[src/rtl/player_input.sv]
// player_input: debounces active-low keys into levels and press pulses, captures moves with valid/ack.
// Optional auto-repeat of press pulses while held: define PLAYER_INPUT_REPEAT_EN.
module player_input #(
  parameter int NUM_KEYS = 4,
  parameter int DB_CYCLES = 500000,
  parameter int CNT_W = 25,
  parameter int REPEAT_CYCLES = 25000000
) (
  input  logic                clk,
  input  logic                rst,
  input  logic [NUM_KEYS-1:0] key_n,
  input  logic [1:0]          sw_move,
  output logic [NUM_KEYS-1:0] key_level,
  output logic [NUM_KEYS-1:0] key_press,
  output logic                move_valid,
  output logic [1:0]          move_sel,
  input  logic                move_ack,
  output logic                cancel_pulse
);
  localparam logic [0:0] IDLE = 1'b0;
  localparam logic [0:0] PEND = 1'b1;
  localparam logic [CNT_W-1:0] DB_MAX = CNT_W'(DB_CYCLES - 1);
  logic [NUM_KEYS-1:0] sync1, sync2, level_nxt, rise;
  logic [1:0] sw1, sw2;
  logic [0:0] state;
  for (genvar i = 0; i < NUM_KEYS; i++) begin : g_key
    logic s, hit, rep;
    logic [CNT_W-1:0] cnt;
    assign s = ~sync2[i];
    assign hit = s != key_level[i] && cnt == DB_MAX;
    assign level_nxt[i] = hit ? s : key_level[i];
    always_ff @(posedge clk or posedge rst)
      if (rst) cnt <= '0;
      else cnt <= (s == key_level[i] || hit) ? '0 : cnt + 1'b1;
`ifdef PLAYER_INPUT_REPEAT_EN
    localparam logic [CNT_W-1:0] RP_MAX = CNT_W'(REPEAT_CYCLES - 1);
    logic [CNT_W-1:0] rcnt;
    // only counts while the key stays held across the edge, so a release never fires a stray repeat
    assign rep = key_level[i] && level_nxt[i] && rcnt == RP_MAX;
    always_ff @(posedge clk or posedge rst)
      if (rst) rcnt <= '0;
      else rcnt <= (key_level[i] && level_nxt[i] && !rep) ? rcnt + 1'b1 : '0;
`else
    assign rep = 1'b0;
`endif
    assign rise[i] = (level_nxt[i] & ~key_level[i]) | rep;
  end
  always_ff @(posedge clk or posedge rst)
    if (rst) begin
      sync1 <= '1;
      sync2 <= '1;
      sw1 <= 2'b00;
      sw2 <= 2'b00;
      key_level <= '0;
      key_press <= '0;
      state <= IDLE;
      move_valid <= 1'b0;
      move_sel <= 2'b00;
      cancel_pulse <= 1'b0;
    end else begin
      sync1 <= key_n;
      sync2 <= sync1;
      sw1 <= sw_move;
      sw2 <= sw1;
      key_level <= level_nxt;
      key_press <= rise;
      cancel_pulse <= state == PEND && !move_ack && key_press[1];
      if (state == IDLE && key_press[0]) begin
        state <= PEND;
        move_valid <= 1'b1;
        move_sel <= sw2;
      end else if (state == PEND && (move_ack || key_press[1])) begin
        state <= IDLE;
        move_valid <= 1'b0;
      end
    end
endmodule
[config.mk]
export PLATFORM = asap7
export DESIGN_NAME = player_input
export DESIGN_NICKNAME = d
export VERILOG_FILES = /design/src/rtl/player_input.sv
export SDC_FILE = /design/constraint.sdc
export NUM_CORES = 1
export LEC_CHECK = 0
export BUFFER_PORTS_ARGS = -buffer_cell BUFx2_ASAP7_75t_R
export CELL_PAD_IN_SITES_DETAIL_PLACEMENT = 1
export CELL_PAD_IN_SITES_GLOBAL_PLACEMENT = 1
export CORE_ASPECT_RATIO = 1.75
export CORE_MARGIN = 2
export CORE_UTILIZATION = 37
export CORNER = BC
export CTS_CLUSTER_SIZE = 25
export DETAILED_ROUTE_END_ITERATION = 7
export GPL_ROUTABILITY_DRIVEN = 0
export GPL_TIMING_DRIVEN = 1
export PLACE_DENSITY = 0.63
export SKIP_CTS_REPAIR_TIMING = 1
export SLEW_MARGIN = 20
export SYNTH_ARGS = -nofsm -noshare
export SYNTH_HDL_FRONTEND = slang
export SYNTH_SLANG_ARGS = --single-unit
[constraint.sdc]
# times in ps, capacitances in fF
create_clock -name clk -period 480 [get_ports clk]
set_input_delay 96 -clock clk [delete_from_list [all_inputs] [get_ports clk]]
set_output_delay 96 -clock clk [all_outputs]
set_load 0.5 [all_outputs]
==> summary.md, run 1 <==
| Metric | Value |
|---|---|
| HPWL Detailed | `about 1200 microns` |
| PwrDens | `6621 nW/um^2` |
| Initial DRC count | `133` |
| Final Slew Violations | `0` |
| Wire length per cell | `1.844 microns` |
| Antenna Cells | `0` |
| H-tree Lvls | `4` |
| Crit share post-route | `between 50% and 60%` |
| Delay-heaviest family, CP | `simple AND/OR/NAND/NOR gates` |
| Ys Warns | `1` |
| CTS max path bufs | `2` |
| Die area | `about 380 sq um` |
| DRC violations left | `0` |
| Status | `completed` |
| Largest net degree at the start of global routing | `68` |
| Post-route cell area | `102.8 sq um` |
| Slew HR | `approximately 40%` |
| Vias | `5599` |
| CP most frequent cell | `OR5x1` |
| Inserted Clock Buffers | `17` |
| Critical path, cell by cell | `OR5x1 > OR5x1 > OR4x1 > XOR2x2 > AND2x4` |
| Cell taking the most area after synthesis | `DFFASRHQNx1` |
| Port-buffer cells | `20` |
| Height of the die | `between 20 and 25 microns` |
| Clk slew on worst S/H paths | `around 13 ps` |
| Antenna viol nets, final | `0` |
| Post-synth top cells | `DFFASRHQNx1 (124), AND3x1 (71), NAND2x1 (52), INVx1 (45), OR3x1 (44)` |
| GRT Util Overall | `5.419%` |
| Critical path startpoint category | `flip-flop` |
| Congestion Overflow GR | `0` |
| Synth Flop Type | `DFFASRHQNx1` |
| Req. time, crit path | `528 ps` |
| Fin nets | `722` |
| Post-layout util | `44.53%` |
| Ys async rst share | `100.0%` |
| Synthesis-to-finish area growth | `17.06%` |
| Fillers | `about 1400` |
| Drt total wl | `1612 microns` |
| Rows | `74` |
| RSZ-0062 raised after global routing | `no` |
| Final TNS setup | `0 ps` |
| Die width | `15.65 microns` |
| Cell with the most instances after synthesis | `DFFASRHQNx1` |
| Period minus WS final | `262.9 ps` |
| Vias per cell | `6.406` |
| Worst Hold Margin | `28.33 ps` |
| Slew @ Worst Pin | `approximately 190 ps` |
| Worst path max stage delay | `58 ps` |
| Final Setup Violations | `0` |
| CTS tree | `built` |
| Post-synthesis sequential area ratio | `between 50% and 60%` |
| Number of global-route vias before repair | `5562` |
| Post-route insts no fill | `874` |
| CTS sink cnt | `124` |
| Latest clock arrival within the worst-skew pair | `64 ps` |
| Static Leak | `45.70 nW` |
| Maximum achievable frequency | `~3.8 GHz` |
| CP max-delay cell | `OR5x1` |
| Flops & latches, synth | `124` |
| Max cap viols | `0` |
| Hold crit path type | `flip-flop to flip-flop` |
| Layout cell share with drive strength beyond 1 | `about 21%` |
| Syn Inst Count | `563` |
| First drt pass iteration count | `4` |
| Post-Syn Area | `87.83 sq um` |
| Clk_skew | `4.563 ps` |
| Final hold vios | `0` |
| Peak supply drop | `2.549 mV` |
| Core Region | `230.9 sq um` |
| Dpl cell area | `around 98 sq um` |
| Dpl cells | `842` |
| Critical path capture point type | `flip-flop` |
| Synth area leaders | `DFFASRHQNx1 (54%), AND3x1 (7.1%), NAND2x1 (5.2%)` |
| Crit Path Category | `flip-flop to flip-flop` |
| Syn avg cell area | `0.1560 sq um` |
| Boundary Pins | `21` |
| First-pass GRT wire length | `2692 microns` |
| Yosys cell types | `30` |
| Area share of the largest cell type after synthesis | `53.52%` |
| Crit-path max FO | `10` |
| CP Data Arrival Time | `311 ps` |
| Root Buffer | `BUFx4` |
| CP bufs+invs | `0` |
| Starting Density | `38.04%` |
through the flow:
step | power [mW] | setup slack [ps]
3_3_place_gp | 0.2767 | 225.0
2_1_floorplan | 0.2722 | 53.03
4_1_cts | 0.6885 | 218.2
5_1_grt | 0.7041 | 210.7
3_5_place_dp | 0.2774 | 221.0
6_report | 0.6807 | 217.1
layout make-up:
type                       instances  area (sq um)  area share (%)
inverter                          45         1.997           1.943
timing repair buffer              23         1.720           1.673
clock inverter                    13         1.123           1.092
multi-input combinational        378         37.56           36.53
tie                              124         5.424           5.275
sequential                       124         47.01           45.72
clock buffer                      19         3.674           3.573
tap                              148         4.316           4.197
path summary, 6_finish.rpt:
kind                            startpoint                to  slack (ps)  depth (start not counted)
min reg2reg                       sync1[3]          sync2[3]          28                          1
min                               sync1[3]          sync2[3]          28                          1
max reg2reg                g_key[1].cnt[0]  g_key[1].cnt[24]         217                          5
min in group asynchronous              rst   g_key[2].cnt[3]          58                          2
max                        g_key[1].cnt[0]  g_key[1].cnt[24]         217                          5
max in group asynchronous              rst  g_key[3].cnt[18]         318                          3
state kept, by name, summed over array words and instances, names as in the netlist:
signal        count
sw2               2
key_press         4
move_sel          2
sync2             4
state             1
key_level         4
sw1               2
cancel_pulse      1
g_key.cnt       100
sync1             4
logic make-up after synthesis:
| logic type | share of synthesized area (%) |
|---|---|
| AOI/OAI and AO/OA | 6.242 |
| xor gates and xnor gates | 4.748 |
| buffers and inverters | 3.669 |
| DFF | 53.52 |
| other | 0.04980 |
| and+or+nand+nor | 31.77 |
report_power, final:
| group | leakage [nW] | total [mW] | switching (mW) | internal [mW] |
|---|---|---|---|---|
| registers | 12.6 | 0.236 | 0.00603 | 0.230 |
| logic | 28.8 | 0.0360 | 0.0257 | 0.0102 |
| clock network | 4.31 | 0.408 | 0.179 | 0.229 |
placed cells by master, fill, tap and decap left out, types with 3 or more instances in the layout:
cell type and n:
DFFASRHQNx1 124, TIEHIx1 124, AND3x1 71, NAND2x1 52, INVx1 44, OR3x1 44
OR4x1 30, AND2x2 29, OR2x2 26, BUFx2 21, XOR2x2 20, OAI21x1 19
NOR2x1 17, BUFx10 16, AND4x1 14, OR5x1 12, OA211x2 11, AND5x1 6
XNOR2x2 6, INVx4 6, OA21x2 5, AOI21x1 5, INVx3 5, AO21x1 4
INVx5 3, BUFx3 3
routing by layer:
metal	vias to the layer above	routed length [microns]	global-route usage (%)	part of all wire, %
M1	2141	-	-	-
M2	3287	574	10.13	36
M3	141	918	12.16	57
M4	30	78	1.898	4.8
M5	0	41	2.050	2.5
M6	0	0	0	0
M7	-	0	0	0
(Power assumes the default switching activity.)
==> run 2, diff against run 1 <==
- PLACE_DENSITY: 0.63 -> 0.66
- clock period: 480 -> 215 ps (I/O delays scaled with it)
==> run 2 against run 1 <==
Compared with the run above:
- the flow now finishes with violations (setup timing)
- via count up 8.6%
- combinational power rose to 3.2 times the previous value
- routed wire length is 10% higher
- clock power rose by 120%
- sequential power grew 120%
- hold slack worse by 20 ps
- global-route usage is 0.45 points higher
- fmax rose by 21%
- core utilization grew 4.3 points
- largest cell class unchanged
- largest power group unchanged
==> summary.md, run 2 (synthesized netlist as in run 1, its figures left out) <==
| Metric | Value |
|---|---|
| Failing checks | `setup timing` |
| Peak supply drop | `4.868 mV (+91%)` |
| Clk_skew | `4.062 ps (-0.5016 ps)` |
| Congestion Overflow GR | `0 (unchanged)` |
| Static Leak | `60.26 nW (+32%)` |
| Slew HR | `72.35% (+32 points)` |
| Slew @ Worst Pin | `88.47 ps (-103.4 ps)` |
| PwrDens | `13540 nW/um^2 (+100%)` |
| Hold crit path type | `input pin to flip-flop` |
| Dpl cells | `926 (+10%)` |
| Number of global-route vias before repair | `6114 (+9.9%)` |
| Core Region | `230.9 sq um (unchanged)` |
| Inserted Clock Buffers | `17 (unchanged)` |
| Commonest non-fill, non-tap cells in the layout | `DFFASRHQNx1 (124), TIEHIx1 (124), BUFx3 (89)` |
| Root Buffer | `BUFx4` |
| Layout cell share with drive strength beyond 1 | `32.62% (+11 points)` |
| Status | `finished with violations` |
| Synthesis-to-finish area growth | `28.44%` |
| Crit share post-route | `101.0% (+46 points)` |
| Crit-path max FO | `4 (-6)` |
| DRC violations left | `0 (unchanged)` |
| Req. time, crit path | `262 ps (-265 ps)` |
| CP Data Arrival Time | `265 ps (-46 ps)` |
| Fillers | `1541 (+8.1%)` |
| Die width | `15.65 microns (unchanged)` |
| Design Power | `1.528 mW (+120%)` |
| Post-route insts no fill | `985 (+13%)` |
| Fin nets | `835 (+16%)` |
| Most flop-heavy register | `g_key.cnt` |
| Critical path capture point type | `flip-flop` |
| Vias | `6082 (+8.6%)` |
| Final TNS setup | `-4.407 ps (-4.407 ps)` |
| Initial DRC count | `107 (-20%)` |
| Final Setup Violations | `2 (+2)` |
| Max cap viols | `0 (unchanged)` |
| Crit Path Category | `flip-flop to flip-flop` |
| CTS max path bufs | `2 (unchanged)` |
| Antenna viol nets, final | `0 (unchanged)` |
| Max reg flops | `100 (unchanged)` |
| H-tree Lvls | `4 (unchanged)` |
| Rows | `74 (unchanged)` |
| First drt pass iteration count | `3 (-1)` |
| Worst setup margin | `-2.240 ps (-219.3 ps)` |
| CTS sink cnt | `124 (unchanged)` |
| Antenna Cells | `0 (unchanged)` |
| Boundary Pins | `21 (unchanged)` |
| Largest net degree at the start of global routing | `33 (-51%)` |
| Maximum achievable frequency | `4.603 GHz (+21%)` |
| Sequential standard cell area | `47.01 sq um (unchanged)` |
| Starting Density | `38.04% (unchanged)` |
| Post-route cell area | `112.8 sq um (+9.7%)` |
| RSZ-0062 raised after global routing | `yes` |
| Clk slew on worst S/H paths | `11 ps (-2 ps)` |
| First-pass GRT wire length | `2908 microns (+8.0%)` |
| GRT Util Overall | `5.873% (+0.45 points)` |
| Port-buffer cells | `20 (unchanged)` |
| Period minus WS final | `217.2 ps (-45.66 ps)` |
| Final hold vios | `0 (unchanged)` |
| Critical path startpoint category | `flip-flop` |
| Pre-CTS setup slack | `-11.16 ps (-232.1 ps)` |
| Height of the die | `24.38 microns (unchanged)` |
| Wire length per cell | `1.805 microns (-2.1%)` |
| Final Slew Violations | `0 (unchanged)` |
| HPWL Detailed | `1348 microns (+16%)` |
| Dpl cell area | `105.8 sq um (+7.9%)` |
| Drt total wl | `1778 microns (+10%)` |
| CTS tree | `built` |
| Die area | `381.5 sq um (unchanged)` |
| Multi-input gate area | `37.69 sq um (+0.35%)` |
| Latest clock arrival within the worst-skew pair | `63 ps (about the same)` |
| Vias per cell | `6.175 (-3.6%)` |
[run 2: critical path: stages, from the launching register on]
cell and delay [ps]:
DFFASRHQNx1 51, OR5x1 35, OR5x1 36, BUFx3 18, OR3x1 23, XOR2x2 25, AND2x2 14
[run 2: where the power goes]
group / switching [mW] / internal [mW]
Clock: 0.374 / 0.518
Combinational: 0.0701 / 0.0440
Sequential: 0.00742 / 0.514
[run 2: metal layers]
layer	track usage, %	routed length (microns)	share of wire, %	up-vias
M2	10.54	613	34	3558
M7	0	0	0	-
M6	0	0	0	0
M1	-	-	-	2365
M3	13.89	1054	59	131
M5	2.103	41	2.3	0
M4	1.723	68	3.8	28
[run 2: path summary, 6_finish.rpt]
check | startpoint | to | slack (ps) | depth (start not counted)
setup / recovery | g_key[3].cnt[1] | g_key[3].cnt[24] | -2 | 6
hold / removal | move_ack | cancel_pulse | 8 | 4
setup reg to reg | g_key[3].cnt[1] | g_key[3].cnt[24] | -2 | 6
hold reg to reg | sw1[1] | sw2[1] | 30 | 1
max in group asynchronous | rst | sync1[0] | 140 | 4
min in group asynchronous | rst | g_key[0].cnt[8] | 11 | 3
[run 2: metrics by stage]
step / hold slack, ps / utilization (%)
5_1_grt: 4.114 / 48.86
4_1_cts: -25.01 / 47.83
2_1_floorplan: 30.83 / -
3_5_place_dp: 31.27 / 45.82
6_report: 8.430 / 48.86
3_3_place_gp: 31.22 / 45.82
[run 2: final cells by class]
class                      instances  share of cell area [%]
timing repair buffer             136                   10.39
tie                              124                   4.808
clock inverter                     9                  0.6979
clock buffer                      21                   3.425
multi-input combinational        378                   33.41
inverter                          45                   1.771
tap                              148                   3.826
sequential                       124                   41.67
==> run 3, diff against run 2 <==
- clock period: 215 -> 190 ps (I/O delays scaled with it)
==> run 3 against run 2 <==
Compared with the run above:
- the run still ends with setup timing unresolved
- largest cell class unchanged
- hold slack got worse by 3.3 ps
- non-clock buffer count rose by 88
- routed wire length rose by 10%
==> summary.md, run 3 (synthesized netlist as in run 1, its figures left out) <==
| Metric | Value |
|---|---|
| Status | `finished with violations` |
| Failing checks | `setup timing` |
| Maximum achievable frequency | `4.750 GHz (+3.2%)` |
| Multi-input gate area | `38.68 sq um (+2.6%)` |
| Congestion Overflow GR | `0 (unchanged)` |
| Crit Path Category | `flip-flop to flip-flop` |
| Post-layout util | `53.38% (+4.5 points)` |
| Critical path, cell by cell | `OR4x1 > OR5x1 > BUFx3 > OR3x1 > XOR2x2 > AND2x2` |
| CP Data Arrival Time | `259 ps (-6 ps)` |
| Max reg flops | `100 (unchanged)` |
| Sw Ratio | `27.19% (-2.4 points)` |
| Crit-path max FO | `3 (-1)` |
| Post-route insts no fill | `1075 (+9.1%)` |
| CTS tree | `built` |
| Core Region | `230.9 sq um (unchanged)` |
| Boundary Pins | `21 (unchanged)` |
| Sequential Power Share | `30.9% (-3.2 points)` |
| Most flop-heavy register | `g_key.cnt` |
| CP bufs+invs | `1 (unchanged)` |
| Static Leak | `76.84 nW (+28%)` |
| PwrDens | `15500 nW/um^2 (+14%)` |
| RSZ-0062 raised after global routing | `yes` |
| Layout cell share with drive strength beyond 1 | `39.70% (+7.1 points)` |
| Final hold vios | `0 (unchanged)` |
| Starting Density | `38.04% (unchanged)` |
| Commonest non-fill, non-tap cells in the layout | `BUFx3 (163), DFFASRHQNx1 (124), TIEHIx1 (124)` |
| Height of the die | `24.38 microns (unchanged)` |
| Port-buffer cells | `20 (unchanged)` |
| CP max-delay cell | `DFFASRHQNx1` |
| Clk slew on worst S/H paths | `11 ps (about the same)` |
| Die width | `15.65 microns (unchanged)` |
| Synthesis-to-finish area growth | `40.34%` |
| Antenna Cells | `0 (unchanged)` |
| Rows | `74 (unchanged)` |
| Vias | `6502 (+6.9%)` |
| Final Setup Violations | `76 (+74)` |
| First drt pass iteration count | `4 (+1)` |
| Drt total wl | `1963 microns (+10%)` |
| Period minus WS final | `210.5 ps (-6.727 ps)` |
| Pre-CTS setup slack | `-21.79 ps (-10.63 ps)` |
| H-tree Lvls | `4 (unchanged)` |
| Crit share post-route | `110.8% (+9.8 points)` |
| HPWL Detailed | `1427 microns (+5.9%)` |
| Req. time, crit path | `238 ps (-24 ps)` |
| Vias per cell | `6.048 (-2.0%)` |
| Worst Hold Margin | `5.136 ps (-3.294 ps)` |
| Delay-heaviest family, CP | `simple AND/OR/NAND/NOR gates` |
| Worst setup margin | `-20.51 ps (-18.27 ps)` |
| Final TNS setup | `-806.5 ps (-802.1 ps)` |
| GRT Util Overall | `6.172% (+0.30 points)` |
| Final Slew Violations | `0 (unchanged)` |
| Root Buffer | `BUFx4` |
| Sequential standard cell area | `47.01 sq um (unchanged)` |
| Clk_skew | `4.543 ps (+0.4812 ps)` |
| Slew @ Worst Pin | `72.02 ps (-16.45 ps)` |
| CTS sink cnt | `124 (unchanged)` |
| Initial DRC count | `74 (-31%)` |
| Critical path startpoint category | `flip-flop` |
| Largest net degree at the start of global routing | `37 (+12%)` |
| Number of global-route vias before repair | `6409 (+4.8%)` |
| Wire length per cell | `1.826 microns (+1.2%)` |
| Latest clock arrival within the worst-skew pair | `64 ps (about the same)` |
| Fin nets | `923 (+11%)` |
| Inserted Clock Buffers | `17 (unchanged)` |
| Slew HR | `77.49% (+5.1 points)` |
| CTS max path bufs | `2 (unchanged)` |
| Worst path max stage delay | `46 ps (-5 ps)` |
| Die area | `381.5 sq um (unchanged)` |
| First-pass GRT wire length | `3057 microns (+5.1%)` |
| Hold crit path type | `input pin to flip-flop` |
| Sw Pwr | `0.5195 mW (+15%)` |
| Peak supply drop | `7.278 mV (+50%)` |
| Logic pwr share | `7.7% (+0.2 points)` |
| Internal power | `1.391 mW (+29%)` |
| Critical path capture point type | `flip-flop` |
| DRC violations left | `0 (unchanged)` |
| Fillers | `1594 (+3.4%)` |
| Max cap viols | `0 (unchanged)` |
| Dpl cells | `981 (+5.9%)` |
| Antenna viol nets, final | `0 (unchanged)` |
| Commonest non-fill, non-tap cell in the layout | `BUFx3` |
| Clock power frac | `61.4% (+3.0 points)` |
## run 3: cell types whose count changed in the layout (fill, tap and decap cells not counted), moves of 2 or more
cell	change
BUFx3	+74
BUFx6f	+14
AND2x2	-12
AND2x4	+12
BUFx12	+3
BUFx8	+3
INVx1	-3
INVx2	+3
INVx4	-2
OR2x2	-2
OR2x6	+2
## run 3: metal layers
metal / wire [microns] / share of wire, % / vias up / global-route usage, %
M6: 0 / 0 / 0 / 0
M4: 82 / 4.2 / 36 / 1.640
M7: 0 / 0 / - / 0
M5: 40 / 2.0 / 0 / 2.029
M2: 637 / 32 / 3735 / 10.89
M1: - / - / 2543 / -
M3: 1202 / 61 / 188 / 15.02
## run 3: cell type report
type / count / share of cell area [%]
tie cells: 124 / 4.400
well taps: 148 / 3.501
flip-flops and latches: 124 / 38.14
repair buffers: 224 / 16.42
clock inverters: 6 / 0.4377
clock buffers: 26 / 4.069
multi-input cells: 378 / 31.38
inverters: 45 / 1.656
## run 3: through the flow
stage               power [mW]  area (sq um)
floorplan               0.6889         93.60
CTS                      1.904         116.6
global placement        0.7265         111.1
finish                   1.911         123.3
global route             1.972         123.3
detailed placement      0.7288         111.1
## run 3: path summary, 6_finish.rpt
kind | from | end | slack [ps] | cells past startpoint
max in group asynchronous | rst | sw1[0] | 110 | 5
max reg2reg | g_key[3].cnt[9] | g_key[3].cnt[24] | -21 | 6
max | g_key[3].cnt[9] | g_key[3].cnt[24] | -21 | 6
min reg2reg | sync1[3] | sync2[3] | 29 | 1
min in group asynchronous | rst | g_key[1].cnt[18] | 11 | 4
min | move_ack | cancel_pulse | 5 | 4
## run 3: power by group through the flow
| stage | registers, mW | logic, mW | clock network [mW] |
|---|---|---|---|
| 2_1_floorplan | 0.608 | 0.0806 | 0 |
| 3_3_place_gp | 0.603 | 0.124 | 0 |
| 3_5_place_dp | 0.603 | 0.125 | 0 |
| 4_1_cts | 0.591 | 0.126 | 1.19 |
| 5_1_grt | 0.590 | 0.157 | 1.22 |
| 6_report | 0.590 | 0.148 | 1.17 |
## run 3: tightest hold or removal path: cells and delay by family
kind	cells	cell delay, ps
buf+inv	3	29
simple gates	1	12
